$ cat src/rtl/booth_pkg.sv
// Shared types and the radix-4 Booth digit recoder for the sequential multiplier.
package booth_pkg;

    typedef enum logic [1:0] {
        IDLE,
        BUSY,
        DONE
    } booth_state_t;

    typedef enum logic [2:0] {
        SEL_ZERO,
        SEL_POS1,
        SEL_POS2,
        SEL_NEG1,
        SEL_NEG2
    } booth_sel_t;

    // Map a multiplier bit triplet (b[2i+1], b[2i], b[2i-1]) to a digit in {-2..+2}.
    function automatic booth_sel_t booth_recode(input logic [2:0] bits);
        booth_sel_t sel;
        case (bits)
            3'b000, 3'b111: sel = SEL_ZERO;
            3'b001, 3'b010: sel = SEL_POS1;
            3'b011:         sel = SEL_POS2;
            3'b100:         sel = SEL_NEG2;
            default:        sel = SEL_NEG1;
        endcase
        return sel;
    endfunction

endpackage

$ cat src/rtl/booth_r4_pp_gen.sv
// Combinational partial-product generator for one radix-4 Booth digit.
// Negative digits come out as one's complement; neg is the +1 carry-in
// that completes the two's-complement negation in the accumulator add.
module booth_r4_pp_gen
    import booth_pkg::*;
#(
    parameter int WIDTH = 16
) (
    input  logic [WIDTH+1:0] a_ext,
    input  booth_sel_t       sel,
    output logic [WIDTH+2:0] pp,
    output logic             neg
);

    logic [WIDTH+2:0] a_one;
    logic [WIDTH+2:0] a_two;

    // 1A is sign-extended by one bit; 2A is a left shift that fits the same width.
    assign a_one = {a_ext[WIDTH+1], a_ext};
    assign a_two = {a_ext, 1'b0};

    // Select the digit multiple and apply one's complement for negative digits.
    always_comb begin
        pp  = '0;
        neg = 1'b0;
        case (sel)
            SEL_POS1: pp = a_one;
            SEL_POS2: pp = a_two;
            SEL_NEG1: begin
                pp  = ~a_one;
                neg = 1'b1;
            end
            SEL_NEG2: begin
                pp  = ~a_two;
                neg = 1'b1;
            end
            default: begin
                pp  = '0;
                neg = 1'b0;
            end
        endcase
    end

endmodule

$ cat src/rtl/booth_r4_mult_seq.sv
// Iterative radix-4 Booth multiplier: one Booth digit retired per BUSY cycle
// into a wide accumulator, valid/ready handshakes on both sides.
module booth_r4_mult_seq
    import booth_pkg::*;
#(
    parameter int WIDTH = 16
) (
    input  logic               clk,
    input  logic               rst_n,
    input  logic               in_valid,
    output logic               in_ready,
    input  logic               in_signed,
    input  logic [WIDTH-1:0]   in_a,
    input  logic [WIDTH-1:0]   in_b,
    output logic               out_valid,
    input  logic               out_ready,
    output logic [2*WIDTH-1:0] out_p,
    output logic               busy
);

    localparam int NDIG  = WIDTH / 2 + 1;
    localparam int EXT_W = WIDTH + 2;
    localparam int PP_W  = WIDTH + 3;
    localparam int ACC_W = 2 * WIDTH + 4;
    localparam int CNT_W = $clog2(NDIG);
    localparam int SH_W  = CNT_W + 1;

    generate
        if ((WIDTH < 4) || ((WIDTH % 2) != 0)) begin : g_bad_width
            $error("booth_r4_mult_seq: WIDTH must be even and >= 4");
        end
    endgenerate

    booth_state_t        state_reg;
    logic [CNT_W-1:0]    cnt_reg;
    logic [EXT_W-1:0]    a_reg;
    // Multiplier with the implicit b[-1]=0 in bit 0; shifted right by two each digit.
    logic [EXT_W:0]      b_reg;
    logic [ACC_W-1:0]    acc_reg;
    logic                in_ready_reg;
    logic                out_valid_reg;
    logic [2*WIDTH-1:0]  out_p_reg;
    logic                busy_reg;

    booth_sel_t          sel;
    logic [PP_W-1:0]     pp;
    logic                neg;
    logic [ACC_W-1:0]    pp_ext;
    logic [ACC_W-1:0]    addend;
    logic [ACC_W-1:0]    acc_next;
    logic [SH_W-1:0]     shamt;
    logic [EXT_W-1:0]    a_in_ext;
    logic [EXT_W-1:0]    b_in_ext;

    assign sel = booth_recode(b_reg[2:0]);

    booth_r4_pp_gen #(
        .WIDTH(WIDTH)
    ) u_pp_gen (
        .a_ext(a_reg),
        .sel  (sel),
        .pp   (pp),
        .neg  (neg)
    );

    // Weight the signed partial product (plus its negate carry) by 4^digit.
    always_comb begin
        shamt    = {cnt_reg, 1'b0};
        pp_ext   = {{(ACC_W-PP_W){pp[PP_W-1]}}, pp};
        addend   = (pp_ext + {{(ACC_W-1){1'b0}}, neg}) << shamt;
        acc_next = acc_reg + addend;
    end

    // Operand extension on accept: sign or zero per transaction mode.
    always_comb begin
        a_in_ext = in_signed ? {{2{in_a[WIDTH-1]}}, in_a} : {2'b00, in_a};
        b_in_ext = in_signed ? {{2{in_b[WIDTH-1]}}, in_b} : {2'b00, in_b};
    end

    // Control FSM, digit counter, accumulator and registered handshake outputs.
    always_ff @(posedge clk or negedge rst_n) begin
        if (!rst_n) begin
            state_reg     <= IDLE;
            cnt_reg       <= '0;
            a_reg         <= '0;
            b_reg         <= '0;
            acc_reg       <= '0;
            in_ready_reg  <= 1'b1;
            out_valid_reg <= 1'b0;
            out_p_reg     <= '0;
            busy_reg      <= 1'b0;
        end else begin
            unique case (state_reg)
                IDLE: begin
                    if (in_valid) begin
                        a_reg        <= a_in_ext;
                        b_reg        <= {b_in_ext, 1'b0};
                        acc_reg      <= '0;
                        cnt_reg      <= '0;
                        state_reg    <= BUSY;
                        in_ready_reg <= 1'b0;
                        busy_reg     <= 1'b1;
                    end
                end
                BUSY: begin
                    acc_reg <= acc_next;
                    b_reg   <= {2'b00, b_reg[EXT_W:2]};
                    if (cnt_reg == CNT_W'(NDIG - 1)) begin
                        state_reg     <= DONE;
                        out_valid_reg <= 1'b1;
                        out_p_reg     <= acc_next[2*WIDTH-1:0];
                    end else begin
                        cnt_reg <= cnt_reg + CNT_W'(1);
                    end
                end
                DONE: begin
                    if (out_ready) begin
                        state_reg     <= IDLE;
                        out_valid_reg <= 1'b0;
                        in_ready_reg  <= 1'b1;
                        busy_reg      <= 1'b0;
                    end
                end
                default: begin
                    state_reg     <= IDLE;
                    out_valid_reg <= 1'b0;
                    in_ready_reg  <= 1'b1;
                    busy_reg      <= 1'b0;
                end
            endcase
        end
    end

    assign in_ready  = in_ready_reg;
    assign out_valid = out_valid_reg;
    assign out_p     = out_p_reg;
    assign busy      = busy_reg;

endmodule
$ cat config.mk
export PLATFORM = asap7
export DESIGN_NAME = booth_r4_mult_seq
export DESIGN_NICKNAME = d
export VERILOG_FILES = /design/src/rtl/booth_pkg.sv /design/src/rtl/booth_r4_pp_gen.sv /design/src/rtl/booth_r4_mult_seq.sv
export SDC_FILE = /design/constraint.sdc
export NUM_CORES = 1
export LEC_CHECK = 0
export BUFFER_PORTS_ARGS = -buffer_cell BUFx2_ASAP7_75t_R
export CAP_MARGIN = 20
export CORE_MARGIN = 2.5
export CORE_UTILIZATION = 60
export CORNER = TC
export DETAILED_ROUTE_END_ITERATION = 12
export PLACE_DENSITY = 0.85
export SYNTH_ARGS = -nofsm -noshare
export SYNTH_HDL_FRONTEND = slang
export SYNTH_SLANG_ARGS = --single-unit
$ cat constraint.sdc
# times in ps, capacitances in fF
create_clock -name clk -period 2050 [get_ports clk]
set_clock_uncertainty 5 [all_clocks]
set_input_delay 307.5 -clock clk [delete_from_list [all_inputs] [get_ports clk]]
set_output_delay 307.5 -clock clk [all_outputs]
set_load 5 [all_outputs]
==> results of run 1 <==
-- kinds of logic (layout without fill, tap and decap cells) --
logic type | after synthesis | after routing | share of synthesized area (%)
adders and majority gates | 19 | 19 | 1.55
AOI/OAI and AO/OA | 384 | 384 | 31.3
buffers and inverters | 181 | 193 | 6.82
xor gates and xnor gates | 83 | 83 | 8.08
and+or+nand+nor | 481 | 481 | 27.4
DFF | 108 | 108 | 24.8
other | 1 | 108 | 0.0265
-- placed cells by master (no fill, tap or decap), types with 3 or more instances in the layout --
cell type	Yosys	routed
NOR2x1	66	66
AO32x1	22	22
OAI22x1	17	17
INVx1	95	95
AND5x1	13	13
DFFASRHQNx1	108	108
AOI221x1	16	16
OA31x2	27	27
AND2x2	68	68
OR5x1	11	11
OA33x2	3	3
OA22x2	5	5
AOI211x1	10	10
AO31x2	11	11
AOI21x1	30	30
BUFx3	5	12
BUFx2	71	70
OA21x2	57	57
OR3x1	59	59
AOI22x1	12	12
OA211x2	28	28
NOR3x1	11	11
XOR2x2	24	24
BUFx4	0	9
AND3x1	59	59
AO211x2	16	16
AO221x1	15	15
AO22x1	9	9
NAND2x1	103	103
NAND3x1	8	8
AND4x1	26	26
XNOR2x2	57	57
TIEHIx1	1	108
OR2x2	21	21
MAJx2	18	18
AO21x1	74	74
OR4x1	33	33
OAI21x1	26	26
-- final timing paths --
path | from | end | slack, ps | depth (start not counted)
max | b_reg[1] | acc_reg[21] | 1206 | 14
min | b_reg[11] | b_reg[11] | 50 | 1
max reg2reg | b_reg[1] | acc_reg[21] | 1206 | 14
min reg2reg | b_reg[11] | b_reg[11] | 50 | 1
max in group asynchronous | rst_n | out_valid | 1631 | 2
min in group asynchronous | rst_n | cnt_reg[2] | 246 | 1
-- stage by stage --
stage,util [%],instance area [um2],cells,setup slack [ps],hold WS [ps]
floorplan,-,170,1364,1376,50.1
global route,65.4,175,1496,1191,51.2
global placement,64.4,172,1480,1238,51.8
detailed placement,64.4,172,1480,1224,52.2
finish,65.4,175,1496,1206,50.0
CTS,65.4,175,1496,1219,50.5
-- synthesized netlist by cell type (21+ instances only) --
cell type    count  share of area (%)
OA211x2         28                2.0
OR3x1           59                3.1
AND2x2          68                3.6
AND4x1          26                1.6
OAI21x1         26                1.8
BUFx2           71                3.1
XNOR2x2         57                5.5
INVx1           95                2.5
NAND2x1        103                5.5
AOI21x1         30                2.1
OR2x2           21                1.1
AND3x1          59                3.1
OA31x2          27                3.6
AO32x1          22                1.6
OR4x1           33                2.0
NOR2x1          66                3.5
XOR2x2          24                2.3
OA21x2          57                3.5
DFFASRHQNx1    108                 25
AO21x1          74                3.9
-- layer usage --
metal	GRT usage, %	up-vias	routed length [um]
M1	-	4708	-
M2	20.6	7062	1200
M3	21.5	1095	2060
M4	2.92	107	521
M5	1.79	6	96
M6	0	2	2
M7	0	-	0
-- area by class of cell --
cell class | count | area share, %
Clock buffer | 9 | 0.525
Clock inverter | 7 | 0.958
Inverter | 95 | 2.37
Multi-Input combinational cell | 967 | 64.5
Sequential cell | 108 | 23.4
Tap cell | 120 | 2.00
Tie cell | 108 | 2.70
Timing Repair Buffer | 82 | 3.52
==> qor.yml, run 1 <==
finish:
  drive_above_1_share_pct: 32.1
  register_area_um2: 40.9
  antenna_cells: 0
  multi_input_area_um2: 113
  area_growth_pct: 5.95
  num-fill-cells: 1350
  finalNetCount: 1409
worst_setup_path:
  crit_chain: "XOR2x2 -> AOI221x1 -> AOI211x1 -> AND4x1 -> XNOR2x2 -> AO222x2 -> OA31x2 -> XNOR2x2 -> OR4x1 -> OA211x2 -> AND2x2 -> OA21x2 -> XOR2x2 -> AO32x1"
  crit_path_top_delay_cell: "DFFASRHQNx1"
  arrival_ps: 894
  path_buf_inv: 0
  startpoint_type: "flip-flop"
  crit_path_end_kind: "flip-flop"
  cp_max_fo: 26
  slowest_delay_ps: 124
  critPathTopFamily: "compound AO/OA/AOI/OAI gates"
  critPathRequiredTime_ps: 2101
  critPathKind: "flip-flop to flip-flop"
synth:
  synth-seq-cells: 108
  syn_inst: 1257
  syn_avg_cell_area_um2: 0.131
  synth-main-ff-cell: "DFFASRHQNx1"
  yosysWarnings: 1
  synth_cell_types: 49
  netlist_area_um2: 165
  async_flop_share_pct: 100
  ys_seq_area_share_pct: 24.8
cts:
  cts_root_buf: "BUFx4"
  cts_htree_levels: 3
  clkLatencyLatePin_ps: 75
  cts_setup_buffers: 0
  cts_tree: "done"
  cts.sinks: 108
  cts.path.max_buffers: 2
  ctsHoldBuffers: 0
  cts_buffers: 9
  cts_resized: 0
  clkTransAtPathRegs_ps: 39
floorplanning:
  fp.dieH_um: 21.6
  initial_core_util_pct: 61.7
  die_w_um: 21.6
  core_area_um2: 268
  ios: 72
  die_area_um2: 466
  placementRows: 60
sta:
  final_max_slew_viol_count: 0
  max_slew_margin_pct: 26.2
  rsz0062_at_grt: "false"
  fin_crit_ps: 844
  finalSetupViolCount: 0
  tns_ps: 0
  fmax_mhz: 1190
  worstMarginPinSlew_ps: 236
  period_share_pct: 41.2
  hold_viol_final: 0
placement:
  routabilityCongestion: 0.618
  hpwl_mm: 2.99
  portBuffers: 71
grt:
  grt_max_degree: 60
  overflow: 0
  grt.total_usage_pct: 9.72
  grt_pass1_vias: 11300
  grt_pass1_wl_mm: 5.92
routing:
  post_drt_via_cell_ratio: 8.68
  antenna_left: 0
  drc_errors: 0
  avgRoutedWirePerCell_um: 2.60
  drtPass1Iterations: 4
  drtIter0Drc: 498
  wl_mm: 3.89
  vias: 13000
worst_hold_path:
  holdCritPathClass: "flip-flop to flip-flop"
status:
  status: "finished, final reports clean"
job:
  cap_violations: 0
Power of run 1 is not shown: default switching activity piles up to over one toggle a cycle in this logic, so the estimate is an artifact.
==> inputs of run 2 (changes only) <==
==> constraint.sdc (replaced) <==
# times in ps, capacitances in fF
create_clock -name clk -period 865 [get_ports clk]
set_clock_uncertainty 5 [all_clocks]
set_input_delay 129.75 -clock clk [delete_from_list [all_inputs] [get_ports clk]]
set_output_delay 129.75 -clock clk [all_outputs]
set_load 5 [all_outputs]
==> qor.yml, run 2 (same netlist as run 1, synthesis figures left out) <==
status:
  status: "finished, final reports clean"
cts:
  clkLatencyLatePin_ps: 73
  cts_htree_levels: 3
  cts_setup_buffers: 0
  cts_resized: 0
  cts.path.max_buffers: 2
  ctsHoldBuffers: 0
  cts_buffers: 9
  clkTransAtPathRegs_ps: 39
  cts_root_buf: "BUFx4"
  cts.sinks: 108
  cts_tree: "done"
routing:
  drtPass1Iterations: 5
  post_drt_via_cell_ratio: 8.65
  antenna_left: 0
  m2Wirelength_mm: 1.21
  wl_m4_um: 512
  vias: 13000
  drtIter0Drc: 459
  wl_m3_mm: 2.09
  avgRoutedWirePerCell_um: 2.59
  wl_mm: 3.88
  drc_errors: 0
worst_setup_path:
  worstRegToRegCells: 15
  startpoint_type: "flip-flop"
  cp_max_fo: 26
  r2r_end: "out_p[30]"
  rr_startpoint: "b_reg[0]"
  slowest_delay_ps: 95
  r2r_slack_ps: 68
  cp_common_cell: "XNOR2x2"
  critPathKind: "flip-flop to flip-flop"
  critPathRequiredTime_ps: 918
  crit_path_top_delay_cell: "DFFASRHQNx1"
  crit_chain: "XOR2x2 -> AO32x1 -> NOR2x1 -> AOI211x1 -> AND4x1 -> XNOR2x2 -> AOI221x1 -> AOI221x1 -> XNOR2x2 -> OR4x1 -> NOR2x1 -> AO211x2 -> AO21x1 -> XNOR2x2 -> AO21x1"
  crit_path_end_kind: "flip-flop"
  arrival_ps: 850
finish:
  fin_area_um2: 175
  antenna_cells: 0
  num-fill-cells: 1338
  finalNetCount: 1413
  stdcell_count: 1500
  drive_above_1_share_pct: 32.3
  mostFrequentLayoutCells: "DFFASRHQNx1, TIEHIx1, NAND2x1"
  area_growth_pct: 6.20
worst_hold_path:
  holdCritPathClass: "flip-flop to flip-flop"
  holdCritStartpoint: "b_reg[12]"
  hold_depth: 1
  holdPathEnd: "b_reg[12]"
sta:
  rsz0062_at_grt: "false"
  fin_crit_ps: 797
  max_slew_margin_pct: 17.0
  tns_ps: 0
  finalSetupViolCount: 0
  hold_viol_final: 0
  fin_hold_ws_ps: 50.7
  fmax_mhz: 1250
  final_max_slew_viol_count: 0
  period_share_pct: 92.2
  worstMarginPinSlew_ps: 266
grt:
  grt.total_usage_pct: 9.70
  overflow: 0
  grt_pass1_wl_mm: 5.90
  grt_max_degree: 64
  grt_pass1_vias: 11100
floorplanning:
  fp.dieH_um: 21.6
  die_w_um: 21.6
  die_area_um2: 466
  ios: 72
  placementRows: 60
  core_area_um2: 268
  initial_core_util_pct: 61.7
placement:
  routabilityCongestion: 0.624
  portBuffers: 71
  placed_cells: 1484
  place_area_um2: 173
  hpwl_mm: 3.01
job:
  cap_violations: 0
[run 2: cell type report]
type / count / area [um2] / share of cell area [%]
clock buffers: 9 / 0.919 / 0.524
clock inverters: 7 / 1.68 / 0.956
inverters: 95 / 4.16 / 2.37
multi-input cells: 967 / 113 / 64.4
flip-flops and latches: 108 / 40.9 / 23.3
well taps: 120 / 3.50 / 2.00
tie cells: 108 / 4.72 / 2.69
repair buffers: 86 / 6.56 / 3.74
[run 2: per-stage QoR]
| stage | util [%] | setup WS, ps |
|---|---|---|
| final | 65.5 | 67.7 |
| after global routing | 65.5 | 52.8 |
| after global placement | 64.5 | 91.9 |
| after detailed placement | 64.5 | 77.5 |
| after CTS | 65.5 | 75.6 |
| after floorplan | - | 191 |
[run 2: worst max path at each step]
stage | slack (ps) | end | cells past startpoint | start
after floorplan | 191 | out_p[30] | 20 | b_reg[0]
after global placement | 92 | acc_reg[21] | 15 | b_reg[0]
after detailed placement | 77 | acc_reg[21] | 15 | b_reg[0]
after CTS | 76 | acc_reg[21] | 15 | b_reg[0]
after global routing | 53 | acc_reg[21] | 15 | b_reg[0]
final | 68 | out_p[30] | 15 | b_reg[0]
[run 2: per-layer routing]
| metal | vias to the layer above | global-route usage [%] | share of wire (%) |
|---|---|---|---|
| M1 | 4714 | - | - |
| M3 | 1022 | 21.7 | 54 |
| M7 | - | 0 | 0 |
| M6 | 0 | 0 | 0 |
| M5 | 0 | 1.50 | 2.0 |
| M2 | 7138 | 20.7 | 31 |
| M4 | 95 | 2.71 | 13 |
[run 2: critical path, delay by kind of cell, from the launching register on]
family / cells / cell delay [ps]
AO/OA/AOI/OAI: 7 / 296
XOR/XNOR: 4 / 217
flip-flops: 1 / 95
AND/OR/NAND/NOR: 4 / 161
Power of run 2 is left out for the same reason.
